<file path="config.mk">
export PLATFORM = asap7
export DESIGN_NAME = hub75_rx
export DESIGN_NICKNAME = d
export VERILOG_FILES = /design/src/rtl/hub75_pkg.sv /design/src/rtl/hub75_sync.sv /design/src/rtl/hub75_rx.sv
export SDC_FILE = /design/constraint.sdc
export NUM_CORES = 2
export LEC_CHECK = 0
export ABC_AREA = 1
export ABC_CLOCK_PERIOD_IN_PS = 725
export BUFFER_PORTS_ARGS = -buffer_cell BUFx3_ASAP7_75t_R
export CAP_MARGIN = 20
export CORE_UTILIZATION = 62
export CORNER = BC
export DETAILED_ROUTE_END_ITERATION = 7
export PLACE_DENSITY_LB_ADDON = 0.05
export SYNTH_ARGS = -nofsm -noshare
export SYNTH_HDL_FRONTEND = slang
export SYNTH_HIERARCHICAL = 1
export SYNTH_MINIMUM_KEEP_SIZE = 0
export SYNTH_SLANG_ARGS = --single-unit
</file>
<file path="constraint.sdc">
# times in ps, capacitances in fF
create_clock -name clk60 -period 725 [get_ports clk60]
set_input_delay 36.25 -clock clk60 [delete_from_list [all_inputs] [get_ports clk60]]
set_output_delay 36.25 -clock clk60 [all_outputs]
set_load 0.5 [all_outputs]
</file>
<file path="src/rtl/hub75_pkg.sv">
`default_nettype none
// ============================================================================
// Module      : hub75_pkg
// Description : Shared widths, defaults and FSM state type for the HUB75
//               row receiver.
// Revision    : 1.0 - initial release
// ============================================================================
package hub75_pkg;

    localparam int DATA_W       = 6;    // R1,G1,B1,R2,G2,B2
    localparam int ROW_W        = 5;    // row address lines A..E
    localparam int COL_W        = 7;    // pixel column index width
    localparam int COLS_DEFAULT = 128;  // columns per captured row

    typedef enum logic [0:0] {
        IDLE   = 1'b0,
        STREAM = 1'b1
    } rx_state_t;

endpackage
`default_nettype wire

</file>
<file path="src/rtl/hub75_sync.sv">
`default_nettype none
// ============================================================================
// Module      : hub75_sync
// Description : Brings the asynchronous HUB75 pins into the clk60 domain
//               through SYNC_STAGES flops (SYNC_STAGES >= 2), followed by one
//               edge-detect register. That register produces one-cycle
//               rising-edge pulses for sclk/lat and keeps data, row and oe
//               aligned cycle-for-cycle with those pulses.
// Revision    : 1.0 - initial release
// ============================================================================
module hub75_sync
    import hub75_pkg::*;
#(
    parameter int SYNC_STAGES = 2
) (
    input  logic              clk60,
    input  logic              resetn,
    input  logic [DATA_W-1:0] hub_data_i,
    input  logic [ROW_W-1:0]  hub_row_i,
    input  logic              hub_sclk_i,
    input  logic              hub_lat_i,
    input  logic              hub_oe_i,
    output logic [DATA_W-1:0] data_o,
    output logic [ROW_W-1:0]  row_o,
    output logic              oe_o,
    output logic              sclk_rise_o,
    output logic              lat_rise_o
);

    logic [DATA_W-1:0]      data_q [SYNC_STAGES];
    logic [ROW_W-1:0]       row_q  [SYNC_STAGES];
    logic [SYNC_STAGES-1:0] sclk_q;
    logic [SYNC_STAGES-1:0] lat_q;
    logic [SYNC_STAGES-1:0] oe_q;

    logic [DATA_W-1:0]      data_e_q;
    logic [ROW_W-1:0]       row_e_q;
    logic                   oe_e_q;
    logic                   sclk_prev_q;
    logic                   lat_prev_q;
    logic                   sclk_rise_q;
    logic                   lat_rise_q;

    // Synchronizer chains; oe idles high (panel blanked) out of reset.
    always_ff @(posedge clk60) begin
        if (!resetn) begin
            for (int i = 0; i < SYNC_STAGES; i++) begin
                data_q[i] <= '0;
                row_q[i]  <= '0;
            end
            sclk_q <= '0;
            lat_q  <= '0;
            oe_q   <= '1;
        end else begin
            data_q[0] <= hub_data_i;
            row_q[0]  <= hub_row_i;
            for (int i = 1; i < SYNC_STAGES; i++) begin
                data_q[i] <= data_q[i-1];
                row_q[i]  <= row_q[i-1];
            end
            sclk_q <= {sclk_q[SYNC_STAGES-2:0], hub_sclk_i};
            lat_q  <= {lat_q[SYNC_STAGES-2:0],  hub_lat_i};
            oe_q   <= {oe_q[SYNC_STAGES-2:0],   hub_oe_i};
        end
    end

    // Edge-detect register: rise pulses plus the payload sampled alongside them.
    always_ff @(posedge clk60) begin
        if (!resetn) begin
            data_e_q    <= '0;
            row_e_q     <= '0;
            oe_e_q      <= 1'b1;
            sclk_prev_q <= 1'b0;
            lat_prev_q  <= 1'b0;
            sclk_rise_q <= 1'b0;
            lat_rise_q  <= 1'b0;
        end else begin
            data_e_q    <= data_q[SYNC_STAGES-1];
            row_e_q     <= row_q[SYNC_STAGES-1];
            oe_e_q      <= oe_q[SYNC_STAGES-1];
            sclk_prev_q <= sclk_q[SYNC_STAGES-1];
            lat_prev_q  <= lat_q[SYNC_STAGES-1];
            sclk_rise_q <= sclk_q[SYNC_STAGES-1] & ~sclk_prev_q;
            lat_rise_q  <= lat_q[SYNC_STAGES-1]  & ~lat_prev_q;
        end
    end

    assign data_o      = data_e_q;
    assign row_o       = row_e_q;
    assign oe_o        = oe_e_q;
    assign sclk_rise_o = sclk_rise_q;
    assign lat_rise_o  = lat_rise_q;

endmodule
`default_nettype wire

</file>
<file path="src/rtl/hub75_rx.sv">
`default_nettype none
// ============================================================================
// Module      : hub75_rx
// Description : HUB75 panel-bus receiver. Shifts pixel words in on sclk,
//               captures a row on lat and replays it as a ready/valid pixel
//               stream. Optional macro HUB75_RX_ONTIME_EN adds a per-row
//               output-enable on-time counter; when it is undefined, ontime
//               is tied to 0.
// Revision    : 1.0 - initial release
// ============================================================================
module hub75_rx
    import hub75_pkg::*;
#(
    parameter int COLS        = COLS_DEFAULT,
    parameter int SYNC_STAGES = 2
) (
    input  logic              clk60,
    input  logic              resetn,
    input  logic [DATA_W-1:0] hub_data,
    input  logic [ROW_W-1:0]  hub_row,
    input  logic              hub_sclk,
    input  logic              hub_lat,
    input  logic              hub_oe,
    output logic [DATA_W-1:0] px_data,
    output logic [COL_W-1:0]  px_col,
    output logic [ROW_W-1:0]  px_row,
    output logic              px_last,
    output logic              px_valid,
    input  logic              px_ready,
    output logic              overflow,
    input  logic              clr_overflow,
    output logic [15:0]       ontime
);

    // The column counter must be able to hold COLS itself (the saturated value).
    localparam int CNT_W = $clog2(COLS + 1);

    logic [DATA_W-1:0] w_data;
    logic [ROW_W-1:0]  w_row;
    logic              w_oe;
    logic              w_sclk_rise;
    logic              w_lat_rise;

    hub75_sync #(
        .SYNC_STAGES (SYNC_STAGES)
    ) u_sync (
        .clk60       (clk60),
        .resetn      (resetn),
        .hub_data_i  (hub_data),
        .hub_row_i   (hub_row),
        .hub_sclk_i  (hub_sclk),
        .hub_lat_i   (hub_lat),
        .hub_oe_i    (hub_oe),
        .data_o      (w_data),
        .row_o       (w_row),
        .oe_o        (w_oe),
        .sclk_rise_o (w_sclk_rise),
        .lat_rise_o  (w_lat_rise)
    );

    logic [DATA_W-1:0] shift_q [COLS];
    logic [DATA_W-1:0] hold_q  [COLS];
    logic [CNT_W-1:0]  col_cnt_q, col_cnt_d;
    logic [CNT_W-1:0]  count_q;
    logic [ROW_W-1:0]  row_q;
    logic [COL_W-1:0]  px_col_q, px_col_d;
    logic              overflow_q, overflow_d;
    rx_state_t         state_q, state_d;

    logic              w_shift_wr;
    logic              w_shift_ovf;
    logic [COL_W-1:0]  w_wr_idx;
    logic [CNT_W-1:0]  w_cap_cnt;
    logic              w_xfer;
    logic              w_last;
    logic              w_last_xfer;
    logic              w_lat_accept;
    logic              w_lat_drop;

    // Shift first, then latch: a coinciding sclk word is counted in w_cap_cnt.
    assign w_shift_wr   = w_sclk_rise && (col_cnt_q < CNT_W'(COLS));
    assign w_shift_ovf  = w_sclk_rise && !w_shift_wr;
    assign w_wr_idx     = COL_W'(col_cnt_q);
    assign w_cap_cnt    = col_cnt_q + CNT_W'(w_shift_wr);
    assign w_xfer       = (state_q == STREAM) && px_ready;
    assign w_last       = (state_q == STREAM) && ((CNT_W'(px_col_q) + CNT_W'(1)) == count_q);
    assign w_last_xfer  = w_xfer && w_last;
    // A latch landing on the final beat transfer is taken: the buffer frees that edge.
    assign w_lat_accept = w_lat_rise && ((state_q == IDLE) || w_last_xfer);
    assign w_lat_drop   = w_lat_rise && !w_lat_accept;
    assign col_cnt_d    = w_lat_rise ? '0 : w_cap_cnt;

    // Shift buffer write on each in-range sclk edge.
    always_ff @(posedge clk60) begin
        if (w_shift_wr) begin
            shift_q[w_wr_idx] <= w_data;
        end
    end

    // Holding buffer snapshot on an accepted latch, folding in a same-cycle shift.
    always_ff @(posedge clk60) begin
        if (w_lat_accept) begin
            for (int i = 0; i < COLS; i++) begin
                hold_q[i] <= (w_shift_wr && (w_wr_idx == COL_W'(i))) ? w_data : shift_q[i];
            end
        end
    end

    // Stream column: restart at 0 for a new row, step on each accepted beat.
    always_comb begin
        px_col_d = px_col_q;
        if (w_last_xfer || w_lat_accept) begin
            px_col_d = '0;
        end else if (w_xfer) begin
            px_col_d = px_col_q + COL_W'(1);
        end
    end

    // Sticky overflow: a new error in the same cycle as a clear keeps it set.
    always_comb begin
        overflow_d = overflow_q;
        if (w_shift_ovf || w_lat_drop) begin
            overflow_d = 1'b1;
        end else if (clr_overflow) begin
            overflow_d = 1'b0;
        end
    end

    // Capture counters, row register, stream column and error flag.
    always_ff @(posedge clk60) begin
        if (!resetn) begin
            col_cnt_q  <= '0;
            count_q    <= '0;
            row_q      <= '0;
            px_col_q   <= '0;
            overflow_q <= 1'b0;
        end else begin
            col_cnt_q  <= col_cnt_d;
            px_col_q   <= px_col_d;
            overflow_q <= overflow_d;
            if (w_lat_accept) begin
                count_q <= w_cap_cnt;
                row_q   <= w_row;
            end
        end
    end

    // FSM state register.
    always_ff @(posedge clk60) begin
        if (!resetn) begin
            state_q <= IDLE;
        end else begin
            state_q <= state_d;
        end
    end

    // FSM next state: an empty row never enters STREAM.
    always_comb begin
        state_d = state_q;
        case (state_q)
            IDLE: begin
                if (w_lat_accept && (w_cap_cnt != '0)) begin
                    state_d = STREAM;
                end
            end
            STREAM: begin
                if (w_last_xfer) begin
                    state_d = (w_lat_accept && (w_cap_cnt != '0)) ? STREAM : IDLE;
                end
            end
            default: state_d = IDLE;
        endcase
    end

    // FSM outputs; data reads as zero whenever no beat is offered.
    always_comb begin
        px_valid = (state_q == STREAM);
        px_last  = w_last;
        px_data  = '0;
        if (state_q == STREAM) begin
            px_data = hold_q[px_col_q];
        end
    end

    assign px_col   = px_col_q;
    assign px_row   = row_q;
    assign overflow = overflow_q;

`ifdef HUB75_RX_ONTIME_EN
    logic [15:0] on_cnt_q;
    logic [15:0] ontime_q;

    // Count enabled (oe low) cycles; publish and restart on every accepted latch.
    always_ff @(posedge clk60) begin
        if (!resetn) begin
            on_cnt_q <= '0;
            ontime_q <= '0;
        end else if (w_lat_accept) begin
            ontime_q <= on_cnt_q;
            on_cnt_q <= '0;
        end else if (!w_oe && (on_cnt_q != 16'hFFFF)) begin
            on_cnt_q <= on_cnt_q + 16'd1;
        end
    end

    assign ontime = ontime_q;
`else
    logic w_unused_oe;
    assign w_unused_oe = w_oe;
    assign ontime      = '0;
`endif

endmodule
`default_nettype wire
</file>
==> impl_metrics.tcl <==
set metrics [dict create \
    status "complete, no violations" \
    ys.warnings.count 33 \
    net-switching-power_w 0.00196 \
    clk_pin_slew_worst_paths_ps 15 \
    layout_min_cycle_time_ps 572 \
    dr.pass1.iters 4 \
    power.density_nw_per_um2 7240 \
    grt_max_degree 119 \
    internal_power_w 0.00579 \
    ant_nets 0 \
    htree_levels 3 \
    grt_pass1_wl_mm 33.0 \
    path_class "register to output pin" \
    gr-usage-all-layers_pct 13.8 \
    rsz0062_at_grt "false" \
    tightest_slew_ps 301 \
    finalSetupTns_ps 0 \
    avgSynthCellArea_um2 0.130 \
    die-area_um2 1870 \
    worstPathArrival_ps 535 \
    peakVddDrop_mv 3.14 \
    vias 65600 \
    tritoncts "done" \
    antennaDiodeCount 0 \
    clock.fmax_mhz 1750 \
    stdcell_area_um2 1070 \
    fin_util_pct 63.2 \
    clock_sinks 1614 \
    placedInstanceArea_um2 1030 \
    maxCapViolations 0 \
    post-cts-setup-buffer-count 0 \
    place_ws_ps 261 \
    r2r_cells 11 \
    p_comb_share_pct 14.8 \
    initial_utilization_pct 62.4 \
    setup_viol_count_final 0 \
    coreArea_um2 1690 \
    synth_cells 8121 \
    hold_class "input port to register" \
    fin_ws_ps 153 \
    crit_fanout 52 \
    die_x_um 43.3 \
    pwr-share-seq_pct 53.2 \
    overflow 0 \
    wl_mm 22.0 \
    cts_buffer_depth 3 \
    die_h_um 43.3 \
    drt_iter0_drc 1255 \
    instances_no_fill 8221 \
    switching_share_pct 25.3 \
    drc 0 \
    hold_depth 7 \
    period_share_pct 78.8 \
    p_leak_nw 715 \
    clock_latency_ps 88 \
    row_count 152 \
    portBuffers 37 \
    numCtsBuffers 80 \
    critPathRequiredTime_ps 689 \
    post_drt_via_cell_ratio 7.98 \
    p_clk_share_pct 32.0 \
    slew-limit-headroom_pct 6.03 \
    dpl.hpwl_mm 12.5 \
    slew_violations 0 \
    netlist_area_um2 1060 \
    hold_viol_final 0 \
    routabilityCongestion 0.567 \
    ios 55 \
    drive_gt1_share_pct 15.0 \
    startpoint_type "register" \
    place_inst 7998 \
    grt_pass1_vias 58373 \
    setup.worst_path.end_class "output pin" \
    wl_per_cell_um 2.67 \
    skew_ps 12.6 \
    root_buffer "BUFx8" \
    layout.nets 7794 \
    syn_to_final_growth_pct 1.25 \
]
-- stage by stage --
stage          power (W)  hold slack (ps)
2_1_floorplan    0.00527             32.6
3_3_place_gp     0.00535             32.9
3_5_place_dp     0.00537             33.1
4_1_cts          0.00777             4.44
5_1_grt          0.00791             9.45
6_report         0.00775             17.0
-- critical path, stage by stage, from the launching register on --
cell and delay [ps]:
DFFHQNx3 94, INVx3 60, BUFx16f 31, BUFx6f 45, OA21x2 29, AOI21x1 9
NAND2x1 19, AOI21x1 15, OAI21x1 18, AOI21x1 11, OAI21x1 20, AOI21x1 15
BUFx3 19
-- path summary, 6_finish.rpt --
kind,startpoint,end,slack (ps)
worst min-delay path,px_ready,register,17
worst min register to register,u_sync/row_q[1][0],u_sync/row_o[0],29
worst max-delay path,register,px_data[3],153
worst max register to register,px_col[0],hold_q[31][2],203
-- flip-flops by register name, summed over array words and instances, names as in the netlist, 2 cells and up, named ones only --
signal,count
hold_q,768
shift_q,768
u_sync/data_q,12
u_sync/row_q,10
col_cnt_q,8
count_q,8
px_col,7
u_sync/data_o,6
px_row,5
u_sync/row_o,5
u_sync/lat_q,2
u_sync/sclk_q,2
-- power groups by stage --
stage / Clock, W / Sequential (W) / Combinational [W]
floorplan: 0 / 0.00422 / 0.00106
global placement: 0 / 0.00424 / 0.00112
detailed placement: 0 / 0.00424 / 0.00113
CTS: 0.00249 / 0.00413 / 0.00114
global route: 0.00258 / 0.00414 / 0.00120
finish: 0.00248 / 0.00412 / 0.00115
-- cell type report --
type | instances | area [µm²]
multi-input cells | 5531 | 517
tie cells | 16 | 0.700
flip-flops and latches | 1614 | 471
clock inverters | 12 | 1.15
inverters | 308 | 13.9
clock buffers | 134 | 33.7
fillers | 8618 | 623
repair buffers | 225 | 21.8
well taps | 381 | 11.1
-- what timing repair did --
item,in CTS,in global routing
gates resized for setup,0,0
hold buffers,76,0
hold endpoints to repair,30,0
-- metal layers --
metal | global-route usage [%] | routed length, µm | vias to the layer above
M7 | 0 | 6 | -
M6 | 0 | 2 | 2
M5 | 1.54 | 329 | 4
M4 | 2.34 | 2020 | 241
M3 | 28.3 | 10700 | 3316
M2 | 35.1 | 8860 | 36842
M1 | - | - | 25195
-- cell usage in the layout, fill, tap and decap left out, types with 9 or more instances in the layout --
| cell type | instances |
|---|---|
| INVx3 | 18 |
| NAND3x1 | 16 |
| AND2x2 | 96 |
| BUFx8 | 9 |
| AO21x1 | 1031 |
| NOR2x2 | 12 |
| TIELOx1 | 16 |
| AOI21x1 | 326 |
| BUFx6f | 44 |
| BUFx2 | 87 |
| DFFHQNx1 | 1610 |
| BUFx16f | 77 |
| AOI211x1 | 36 |
| OAI21x1 | 268 |
| BUFx3 | 102 |
| BUFx4f | 27 |
| NOR2x1 | 456 |
| XOR2x2 | 14 |
| INVx1 | 293 |
| OA21x2 | 659 |
| AND3x1 | 70 |
| NAND2x1 | 2539 |
No activity file was read; power rests on OpenSTA's default activity.
